--- src/rtl/pdw_tx_arbiter_pkg.sv ---
// rtl/pdw_tx_arbiter_pkg.sv - shared types and sizing for the PDW transmit arbiter
// Holds the FSM state encoding, the snapshot width derivation and a counter
// width helper used by the arbiter and its sub-module.
package pdw_tx_arbiter_pkg;

  // Snapshot layout: NUM_TAPS samples of SAMPLE_WIDTH bits plus an absolute timestamp.
  localparam int SAMPLE_WIDTH   = 16;
  localparam int NUM_TAPS       = 10;
  localparam int ABS_TIME_WIDTH = 32;
  localparam int SS_BUFF_SZ_DEF = SAMPLE_WIDTH * NUM_TAPS + ABS_TIME_WIDTH;

  typedef enum logic [1:0] {
    ST_IDLE   = 2'd0,
    ST_ACCEPT = 2'd1,
    ST_DONE   = 2'd2,
    ST_GAP    = 2'd3
  } pdw_state_e;

  // Width able to hold 0..max_val, never narrower than one bit.
  function automatic int cnt_width(input int max_val);
    return (max_val < 1) ? 1 : $clog2(max_val + 1);
  endfunction

endpackage

--- src/rtl/pdw_tx_arbiter_rr_arbiter.sv ---
// rtl/pdw_tx_arbiter_rr_arbiter.sv - combinational round-robin winner pick
// Ports:
//   eligible_i  in   NUM_CH  channels competing this cycle
//   ptr_i       in   CH_W    highest-priority channel index
//   winner_o    out  CH_W    first eligible index at or after ptr_i, wrapping
//   valid_o     out  1       at least one channel eligible
module rr_arbiter #(
  parameter int NUM_CH = 4
) (
  input  logic [NUM_CH-1:0]         eligible_i,
  input  logic [$clog2(NUM_CH)-1:0] ptr_i,
  output logic [$clog2(NUM_CH)-1:0] winner_o,
  output logic                      valid_o
);

  localparam int CH_W = $clog2(NUM_CH);

  int idx;

  // Scan from the farthest offset back to the pointer so the nearest
  // eligible channel is the last one written and therefore wins.
  always_comb begin
    winner_o = '0;
    valid_o  = 1'b0;
    idx      = 0;
    for (int k = NUM_CH - 1; k >= 0; k--) begin
      idx = (int'(ptr_i) + k) % NUM_CH;
      if (eligible_i[idx[CH_W-1:0]]) begin
        winner_o = idx[CH_W-1:0];
        valid_o  = 1'b1;
      end
    end
  end

endmodule

--- src/rtl/pdw_tx_arbiter.sv ---
// rtl/pdw_tx_arbiter.sv - shares one snapshot serializer between NUM_CH FIR channels
// Ports:
//   clk, rst     clock and asynchronous active-high reset
//   enable_i     gates new launches; an in-flight frame always completes
//   ch_mask_i    per-channel eligibility mask
//   req_i        per-channel level request (snapshot held in ss_buff_i)
//   ss_buff_i    channel c buffer at [c*SS_BUFF_SZ +: SS_BUFF_SZ]
//   grant_o      one-hot single-cycle grant to the winning channel
//   tx_idle_i    serializer idle
//   tx_start_o   single-cycle serializer launch
//   tx_buff_o    latched winner buffer, stable until the next launch
//   tx_ch_o      channel of the current/last frame
//   busy_o       high whenever the FSM is not in IDLE
//   err_o        sticky accept-timeout flag, cleared by err_clr_i (set wins)
module pdw_tx_arbiter
  import pdw_tx_arbiter_pkg::*;
#(
  parameter int NUM_CH         = 4,
  parameter int SS_BUFF_SZ     = SS_BUFF_SZ_DEF,
  parameter int GAP_CYCLES     = 8,
  parameter int ACCEPT_TIMEOUT = 15
) (
  input  logic                         clk,
  input  logic                         rst,
  input  logic                         enable_i,
  input  logic [NUM_CH-1:0]            ch_mask_i,
  input  logic [NUM_CH-1:0]            req_i,
  input  logic [NUM_CH*SS_BUFF_SZ-1:0] ss_buff_i,
  output logic [NUM_CH-1:0]            grant_o,
  input  logic                         tx_idle_i,
  output logic                         tx_start_o,
  output logic [SS_BUFF_SZ-1:0]        tx_buff_o,
  output logic [$clog2(NUM_CH)-1:0]    tx_ch_o,
  output logic                         busy_o,
  output logic                         err_o,
  input  logic                         err_clr_i
);

  localparam int CH_W  = $clog2(NUM_CH);
  localparam int TO_W  = cnt_width(ACCEPT_TIMEOUT);
  localparam int GAP_W = cnt_width(GAP_CYCLES);

  localparam logic [TO_W-1:0]  TO_LAST  = TO_W'(ACCEPT_TIMEOUT - 1);
  localparam logic [GAP_W-1:0] GAP_LOAD = GAP_W'(GAP_CYCLES);

  pdw_state_e         state_q;
  logic [CH_W-1:0]    ptr_q;
  logic [TO_W-1:0]    to_cnt_q;
  logic [GAP_W-1:0]   gap_cnt_q;

  logic [NUM_CH-1:0]     eligible;
  logic [CH_W-1:0]       win_idx;
  logic                  win_valid;
  logic [SS_BUFF_SZ-1:0] win_buff;
  logic [NUM_CH-1:0]     grant_d;
  logic [CH_W-1:0]       ptr_d;

  assign eligible = req_i & ch_mask_i;

  rr_arbiter #(
    .NUM_CH (NUM_CH)
  ) u_rr (
    .eligible_i (eligible),
    .ptr_i      (ptr_q),
    .winner_o   (win_idx),
    .valid_o    (win_valid)
  );

  always_comb begin
    win_buff = '0;
    for (int c = 0; c < NUM_CH; c++) begin
      if (win_idx == CH_W'(c)) begin
        win_buff = ss_buff_i[c*SS_BUFF_SZ +: SS_BUFF_SZ];
      end
    end
  end

  always_comb begin
    grant_d          = '0;
    grant_d[win_idx] = 1'b1;
    ptr_d            = (win_idx == CH_W'(NUM_CH - 1)) ? '0 : win_idx + CH_W'(1);
  end

  always_ff @(posedge clk or posedge rst) begin
    if (rst) begin
      state_q    <= ST_IDLE;
      ptr_q      <= '0;
      to_cnt_q   <= '0;
      gap_cnt_q  <= '0;
      grant_o    <= '0;
      tx_start_o <= 1'b0;
      tx_buff_o  <= '0;
      tx_ch_o    <= '0;
      busy_o     <= 1'b0;
      err_o      <= 1'b0;
    end else begin
      grant_o    <= '0;
      tx_start_o <= 1'b0;
      // Clear first so a timeout set later in this block takes priority.
      if (err_clr_i) begin
        err_o <= 1'b0;
      end

      case (state_q)
        ST_IDLE: begin
          if (enable_i && tx_idle_i && win_valid) begin
            tx_buff_o  <= win_buff;
            tx_ch_o    <= win_idx;
            grant_o    <= grant_d;
            tx_start_o <= 1'b1;
            ptr_q      <= ptr_d;
            to_cnt_q   <= '0;
            busy_o     <= 1'b1;
            state_q    <= ST_ACCEPT;
          end
        end

        ST_ACCEPT: begin
          if (!tx_idle_i) begin
            state_q <= ST_DONE;
          end else if (to_cnt_q == TO_LAST) begin
            // Serializer never took the frame; flag it and still honour the gap.
            err_o <= 1'b1;
            if (GAP_CYCLES == 0) begin
              busy_o  <= 1'b0;
              state_q <= ST_IDLE;
            end else begin
              gap_cnt_q <= GAP_LOAD;
              state_q   <= ST_GAP;
            end
          end else begin
            to_cnt_q <= to_cnt_q + TO_W'(1);
          end
        end

        ST_DONE: begin
          if (tx_idle_i) begin
            if (GAP_CYCLES == 0) begin
              busy_o  <= 1'b0;
              state_q <= ST_IDLE;
            end else begin
              gap_cnt_q <= GAP_LOAD;
              state_q   <= ST_GAP;
            end
          end
        end

        ST_GAP: begin
          // GAP lasts exactly GAP_CYCLES clocks: loaded value down to 1.
          if (gap_cnt_q <= GAP_W'(1)) begin
            busy_o  <= 1'b0;
            state_q <= ST_IDLE;
          end else begin
            gap_cnt_q <= gap_cnt_q - GAP_W'(1);
          end
        end

        default: begin
          busy_o  <= 1'b0;
          state_q <= ST_IDLE;
        end
      endcase
    end
  end

endmodule

--- config.mk ---
export PLATFORM = asap7
export DESIGN_NAME = pdw_tx_arbiter
export DESIGN_NICKNAME = d
export VERILOG_FILES = /design/src/rtl/pdw_tx_arbiter_pkg.sv /design/src/rtl/pdw_tx_arbiter_rr_arbiter.sv /design/src/rtl/pdw_tx_arbiter.sv
export SDC_FILE = /design/constraint.sdc
export NUM_CORES = 1
export LEC_CHECK = 0
export BUFFER_PORTS_ARGS = -buffer_cell BUFx2_ASAP7_75t_R
export CORE_AREA = 1 1 32.4 32.6
export CORNER = BC
export CTS_BUF_LIST = BUFx8_ASAP7_75t_R
export CTS_CLUSTER_SIZE = 28
export DETAILED_ROUTE_END_ITERATION = 7
export DIE_AREA = 0 0 33.4 33.6
export PLACE_DENSITY_LB_ADDON = 0.12
export SYNTH_ARGS = -nofsm -noshare
export SYNTH_HDL_FRONTEND = slang
export SYNTH_SLANG_ARGS = --single-unit
--- constraint.sdc ---
# times in ps, capacitances in fF
create_clock -name clk -period 790 [get_ports clk]
set_clock_uncertainty 5 [all_clocks]
set_input_delay 39.5 -clock clk [delete_from_list [all_inputs] [get_ports clk]]
set_output_delay 39.5 -clock clk [all_outputs]
set_load 1 [all_outputs]
==> impl_metrics.yaml, run 1 <==
timing:
  hold_viol_final: 0
  min_period_over_period_pct: 56.26
  rsz0062_at_grt: "no"
  fin_crit_ps: 444.4
  tightest_slew_ps: 293.6
  slew_viol_final: 0
  fin_hold_ws_ps: 7.278
  finalSetupViolations: 0
  fmax_mhz: 2250
  relSlewSlack_pct: 8.257
  tns_ps: 0
cts:
  root_buffer: "BUFx8"
  cts_tree: "built"
  path_clk_slew_ps: 12
  cts.sinks: 213
  cts_max_level: 1
  cts-resized-gates: 0
  clk_path_buf_depth: 3
  clkLatencyLatePin_ps: 67
  cts_made_buffers: 30
yosys:
  yosys.area.top_type_share_pct: 36.40
  synthTopCellsByArea: "DFFASRHQNx1, AND3x1, OA21x2"
  synth_cell_types: 30
  synthArstFlopShare_pct: 100.0
  synthFlopType: "DFFASRHQNx1"
  synth_seq_cells: 213
  synth_top_cell_by_area: "DFFASRHQNx1"
  syn_area_um2: 221.8
  avgSynthCellArea_um2: 0.1264
  syn_inst: 1755
  synth_seq_area_share_pct: 36.40
  yosys_warnings: 1
finish:
  final_core_util_pct: 32.68
  nNetsFinal: 3774
  fill_cells: 5042
  layout-drive-gt1-share_pct: 56.67
  mostFrequentLayoutCells: "BUFx2, AND3x1, INVx1, DFFASRHQNx1, TIEHIx1"
  areaGrowthSynthToFinish_pct: 44.77
  finalInstanceArea_um2: 321.1
  insertedDiodeCount: 0
  final_common_cell: "BUFx2"
  multiInputGateArea_um2: 117.6
  seq_area_um2: 80.74
worst_setup_path:
  critPathLaunch: "ptr_q[0]"
  path_cells: "AOI211x1 > AO32x1 > OR3x4 > BUFx6f > AND3x1 > OR5x1 > OA21x2"
  crit_path_max_fanout: 117
  slowest_delay_ps: 72
  worstReg2RegStart: "ptr_q[0]"
  path_delay_family: "simple AND/OR/NAND/NOR gates"
  cp-end-kind: "flip-flop"
  path_buf_inv: 1
  crit_type: "flip-flop to flip-flop"
  arrival_ps: 500
  start_kind: "flip-flop"
  cp_slowest_cell: "OR3x4"
  cp_data_required_time_ps: 845
power_and_ir_drop:
  total_power_mw: 2.637
  seq_power_share_pct: 30.5
  p_leak_nw: 176.6
  ir_drop_mv: 1.962
  intPower_mw: 1.706
  pwr-share-comb_pct: 53.8
  power_per_cell_area_nw_per_um2: 8211
  power_switching_share_pct: 35.28
  switchingPower_mw: 0.9302
  p_clk_share_pct: 15.8
drt:
  drc: 0
  detail-route-antenna-nets: 0
  vias_per_cell: 7.268
  drt_iter0_drc: 527
  wire_per_inst_um: 3.226
  first_pass_iters: 5
  wirelength_um: 10660
  vias: 24020
floorplanning:
  fp.coreArea_um2: 982.6
  dieArea_um2: 1122
  die_w_um: 33.40
  die_h_um: 33.60
  ios: 982
  start_util_pct: 22.57
  num_rows: 116
global_route:
  grt_pass1_vias: 21960
  grt_overflow: 0
  grt_pass1_wl_um: 14580
  grtUsageTotal_pct: 10.73
  grt_max_degree: 122
placed_design:
  place_hpwl_um: 8033
  numPortBuffers: 981
  gp_congestion: 0.5937
  place_area_um2: 299.5
worst_hold_path:
  holdCritStartpoint: "err_clr_i"
  min_path_type: "primary input to flip-flop"
outcome:
  status: "finished clean"
job:
  max-cap-violations: 0
power by group through the flow:
stage | clock (mW) | sequential, mW | combinational [mW]
after floorplan | 0 | 0.805 | 0.960
after global placement | 0 | 0.813 | 1.39
after detailed placement | 0 | 0.812 | 1.39
after CTS | 0.427 | 0.804 | 1.42
after global routing | 0.443 | 0.812 | 1.49
final | 0.416 | 0.803 | 1.42
Yosys cell counts (2+ instances only):
cell type	n
AO22x1	2
AND2x2	182
AO221x1	87
OR5x1	105
AOI211x1	2
INVx1	211
BUFx2	156
AO32x1	2
NAND2x1	5
OA21x2	195
OAI21x1	3
OR2x2	3
BUFx6f	5
DFFASRHQNx1	213
AO21x1	12
XNOR2x2	2
OA211x2	3
AND3x1	431
OA22x2	87
AND2x4	2
AOI21x1	8
NOR3x1	2
BUFx3	27
NAND3x1	2
NOR2x1	3
through the flow:
| step | std cells | worst slack (ps) |
|---|---|---|
| 3_3_place_gp | 3072 | 399.3 |
| 3_5_place_dp | 3072 | 396.5 |
| 5_1_grt | 3305 | 330.0 |
| 2_1_floorplan | 1967 | 341.9 |
| 6_report | 3305 | 345.6 |
| 4_1_cts | 3303 | 389.5 |
layer usage:
metal  global-route usage, %  wire length, um  vias up
M1                         -                -     8575
M2                     23.38             3838    12800
M3                     18.27             4214     2102
M4                     7.289             1824      522
M5                     4.446              763       14
M6                    0.1758               18        6
M7                         0                0        -
cell type report:
cell class                      instances  share of cell area, %
Timing Repair Buffer                 1182                  27.28
Clock inverter                         10                 0.1635
Clock buffer                           43                  2.343
Tie cell                              213                  2.901
Inverter                              211                  2.892
Multi-Input combinational cell       1142                  36.63
Sequential cell                       213                  25.14
Tap cell                              291                  2.642
path summary, 6_finish.rpt:
| path | endpoint | slack [ps] | depth (start not counted) |
|---|---|---|---|
| min reg2reg | to_cnt_q[0] | 35 | 1 |
| max | tx_buff_o[141] | 346 | 7 |
| min in group asynchronous | tx_buff_o[26] | 10 | 3 |
| max in group asynchronous | tx_buff_o[28] | 613 | 5 |
| min | err_o | 7 | 5 |
| max reg2reg | tx_buff_o[141] | 346 | 7 |
registers in the layout, summed over array words and instances (netlist names):
name / flops
err_o: 1
tx_ch_o: 2
ptr_q: 2
tx_buff_o: 192
state_q: 2
gap_cnt_q: 4
tx_start_o: 1
to_cnt_q: 4
grant_o: 4
busy_o: 1
logic make-up (layout without fill, tap and decap cells):
group / after synthesis / count (layout) / share of synthesized area, %
XOR/XNOR: 2 / 2 / 0.1446
AND/OR/NAND/NOR: 738 / 738 / 30.69
buffers and inverters: 399 / 1446 / 10.68
flip-flops: 213 / 213 / 36.40
other: 1 / 213 / 0.01972
AO/OA/AOI/OAI: 402 / 402 / 22.07
what timing repair did:
action | 4_1_cts | 5_1_grt
hold endpoints to repair | 131 | 0
setup buffers | 0 | 0
hold buffers | 178 | 0
worst min-delay path, delay by kind of cell:
kind                   cells  cell delay [ps]
AO/OA/AOI/OAI              1                5
buffers and inverters      4               46
Power figures use the tool's default switching activity.
==> inputs of run 2 (changes only) <==
--- a/config.mk
+++ b/config.mk
@@ -5,13 +5,14 @@
 export SDC_FILE = /design/constraint.sdc
 export NUM_CORES = 1
 export LEC_CHECK = 0
+export ABC_AREA = 1
 export BUFFER_PORTS_ARGS = -buffer_cell BUFx2_ASAP7_75t_R
-export CORE_AREA = 1 1 32.4 32.6
+export CORE_AREA = 1 1 32.3 32.5
 export CORNER = BC
 export CTS_BUF_LIST = BUFx8_ASAP7_75t_R
 export CTS_CLUSTER_SIZE = 28
 export DETAILED_ROUTE_END_ITERATION = 7
-export DIE_AREA = 0 0 33.4 33.6
+export DIE_AREA = 0 0 33.3 33.5
 export PLACE_DENSITY_LB_ADDON = 0.12
 export SYNTH_ARGS = -nofsm -noshare
 export SYNTH_HDL_FRONTEND = slang
==> constraint.sdc (replaced) <==
# times in ps, capacitances in fF
create_clock -name clk -period 375 [get_ports clk]
set_clock_uncertainty 5 [all_clocks]
set_input_delay 18.75 -clock clk [delete_from_list [all_inputs] [get_ports clk]]
set_output_delay 18.75 -clock clk [all_outputs]
set_load 1 [all_outputs]
==> run 2 against run 1 <==
  * The flow now finishes with violations (negative hold slack)
  * Critical path type unchanged
  * Hold slack worse by 14 ps
  * Clock power up 100%
  * First-iteration DRC count down 45%
  * Combinational power rose to 6.6 times the previous value
  * Via count up 47%
  * Power rose to 4.5 times the previous value
==> impl_metrics.yaml, run 2 <==
drt:
  vias: 35200
  first_pass_iters: 5
  vias_per_cell: 5.979
  wl_m4_um: 1746
  wirelength_um: 13020
  drt_iter0_drc: 288
  drc: 0
  wl_m2_um: 4413
  wl_m3_um: 6051
  detail-route-antenna-nets: 0
  wire_per_inst_um: 2.211
global_route:
  grt_pass1_wl_um: 17240
  grt_overflow: 0
  grt_pass1_vias: 28870
  grt_max_degree: 58
  grtUsageTotal_pct: 12.68
yosys:
  synth_seq_area_share_pct: 27.32
  syn_inst: 2596
  synthFlopType: "DFFASRHQNx1"
  synth.most_common_cell: "INVx1"
  syn_area_um2: 295.6
  synthArstFlopShare_pct: 100.0
  synth_seq_cells: 213
  synthTopCellsByArea: "DFFASRHQNx1, NOR2x1, AOI21x1"
  yosys_warnings: 1
  yosys-top-cells-count: "INVx1, NOR2x1, AOI21x1, NOR3x1"
  synth_top_cell_by_area: "DFFASRHQNx1"
  yosys.area.top_type_share_pct: 27.32
  avgSynthCellArea_um2: 0.1139
  synth_cell_types: 25
worst_setup_path:
  cp.depth: 14
  path_cells: "BUFx10 > XOR2x2 > BUFx3 > AOI21x1 > NOR2x1 > OAI21x1 > NAND2x2 > BUFx3 > NAND3x1 > NAND2x1 > NOR2x1 > BUFx2 > AOI21x1 > BUFx2"
  cp_slowest_cell: "DFFASRHQNx1"
  worstReg2RegStart: "ptr_q[0]"
  cp-end-kind: "flip-flop"
  reg2reg_slack_ps: 6
  r2r_end: "tx_buff_o[141]"
  crit_type: "flip-flop to flip-flop"
  path_delay_family: "buffers and inverters"
  arrival_ps: 427
  crit_path_max_fanout: 29
  path_buf_inv: 5
  reg2reg_depth: 14
  slowest_delay_ps: 55
  start_kind: "flip-flop"
  cp_data_required_time_ps: 433
outcome:
  violations: "negative hold slack"
  status: "complete, but fails checks"
worst_hold_path:
  whs_path_depth: 6
  min_path_type: "primary input to flip-flop"
  holdCritStartpoint: "ss_buff_i[534]"
  holdPathEnd: "tx_buff_o[150]"
floorplanning:
  start_util_pct: 30.19
  fp.coreArea_um2: 979.3
  dieArea_um2: 1116
  die_w_um: 33.30
  ios: 982
  num_rows: 116
  die_h_um: 33.50
finish:
  stdcell_count: 5887
  insertedDiodeCount: 0
  nNetsFinal: 6360
  layout-drive-gt1-share_pct: 54.99
  mostFrequentLayoutCells: "BUFx2, INVx1, NOR2x1, AOI21x1, NOR3x1"
  fill_cells: 5465
  multiInputGateArea_um2: 174.4
  areaGrowthSynthToFinish_pct: 77.62
  largest_reg_flops: 192
  seq_area_um2: 80.74
  final_common_cell: "BUFx2"
  top_register: "tx_buff_o"
  final_core_util_pct: 53.62
cts:
  root_buffer: "BUFx8"
  clkLatencyLatePin_ps: 69
  cts_max_level: 1
  clk_path_buf_depth: 3
  cts.sinks: 213
  cts_made_buffers: 30
  path_clk_slew_ps: 11
  cts_tree: "built"
power_and_ir_drop:
  ir_drop_mv: 7.998
  power_per_cell_area_nw_per_um2: 22420
  p_leak_nw: 285.9
timing:
  tightest_slew_ps: 216.7
  slew_viol_final: 0
  finalSetupViolations: 0
  hold_viol_final: 27
  rsz0062_at_grt: "yes"
  tns_ps: 0
  fin_hold_ws_ps: -6.398
  min_period_over_period_pct: 98.48
  relSlewSlack_pct: 32.28
  fmax_mhz: 2708
  fin_crit_ps: 369.3
job:
  max-cap-violations: 0
placed_design:
  gp_congestion: 0.6083
  dp_cells: 4015
  place_hpwl_um: 9545
  numPortBuffers: 981
[run 2: cell families (layout without fill, tap and decap cells)]
logic type	after synthesis	after routing	synth area share (%)
other	1	213	0.01480
and+or+nand+nor	1131	1131	41.25
AOI/OAI and AO/OA	451	451	17.21
DFF	213	213	27.32
xor gates and xnor gates	3	3	0.1628
buffers and inverters	797	3585	14.05
[run 2: layout make-up]
class | instances | area share (%)
Clock buffer | 41 | 1.366
Clock inverter | 8 | 0.06943
Inverter | 626 | 5.243
Multi-Input combinational cell | 1585 | 33.22
Sequential cell | 213 | 15.38
Tap cell | 291 | 1.616
Tie cell | 213 | 1.775
Timing Repair Buffer | 2910 | 41.34
[run 2: metrics by stage]
stage	area, um^2	hold slack [ps]	power [mW]	setup WS (ps)
3_3_place_gp	382.5	21.66	9.268	30.98
5_1_grt	525.0	-9.308	12.23	-6.303
6_report	525.0	-6.398	11.77	5.700
2_1_floorplan	304.9	8.641	7.593	92.08
3_5_place_dp	382.5	21.91	9.254	35.41
4_1_cts	449.6	-36.53	10.65	8.425
[run 2: worst register-to-register path: stages (launching register included)]
cell and delay, ps:
DFFASRHQNx1 55, BUFx10 26, XOR2x2 22, BUFx3 17, AOI21x1 11, NOR2x1 10
OAI21x1 15, NAND2x2 19, BUFx3 30, NAND3x1 98, NAND2x1 12, NOR2x1 9
BUFx2 14, AOI21x1 6, BUFx2 14
[run 2: how the worst max path moves through the flow]
stage	start	to	slack, ps
finish	ptr_q[0]	tx_buff_o[141]	6
CTS	ptr_q[0]	tx_buff_o[98]	8
floorplan	ptr_q[0]	tx_buff_o[62]	92
global route	ptr_q[0]	tx_buff_o[141]	-6
global placement	ptr_q[0]	tx_buff_o[163]	31
detailed placement	ptr_q[0]	tx_buff_o[132]	35
[run 2: layer usage]
layer / track usage (%) / up-vias / part of all wire (%)
M5: 4.575 / 6 / 6.1
M7: 0 / - / 0.046
M4: 6.838 / 664 / 13
M2: 26.49 / 18350 / 34
M1: - / 13620 / -
M3: 24.50 / 2547 / 46
M6: 0 / 4 / 0.015
[run 2: where the power goes]
group | leakage, nW | switching, mW | internal (mW) | total, mW
Clock | 6.39 | 0.350 | 0.496 | 0.846
Sequential | 24.6 | 0.138 | 1.46 | 1.60
Combinational | 255 | 5.43 | 3.90 | 9.33
[run 2: what timing repair did]
action | 4_1_cts | 5_1_grt
endpoints found under the hold margin | 245 | 193
gates resized for setup | 0 | 28
setup buffers | 0 | 20
hold buffers | 817 | 982
setup endpoints to repair | 0 | 42
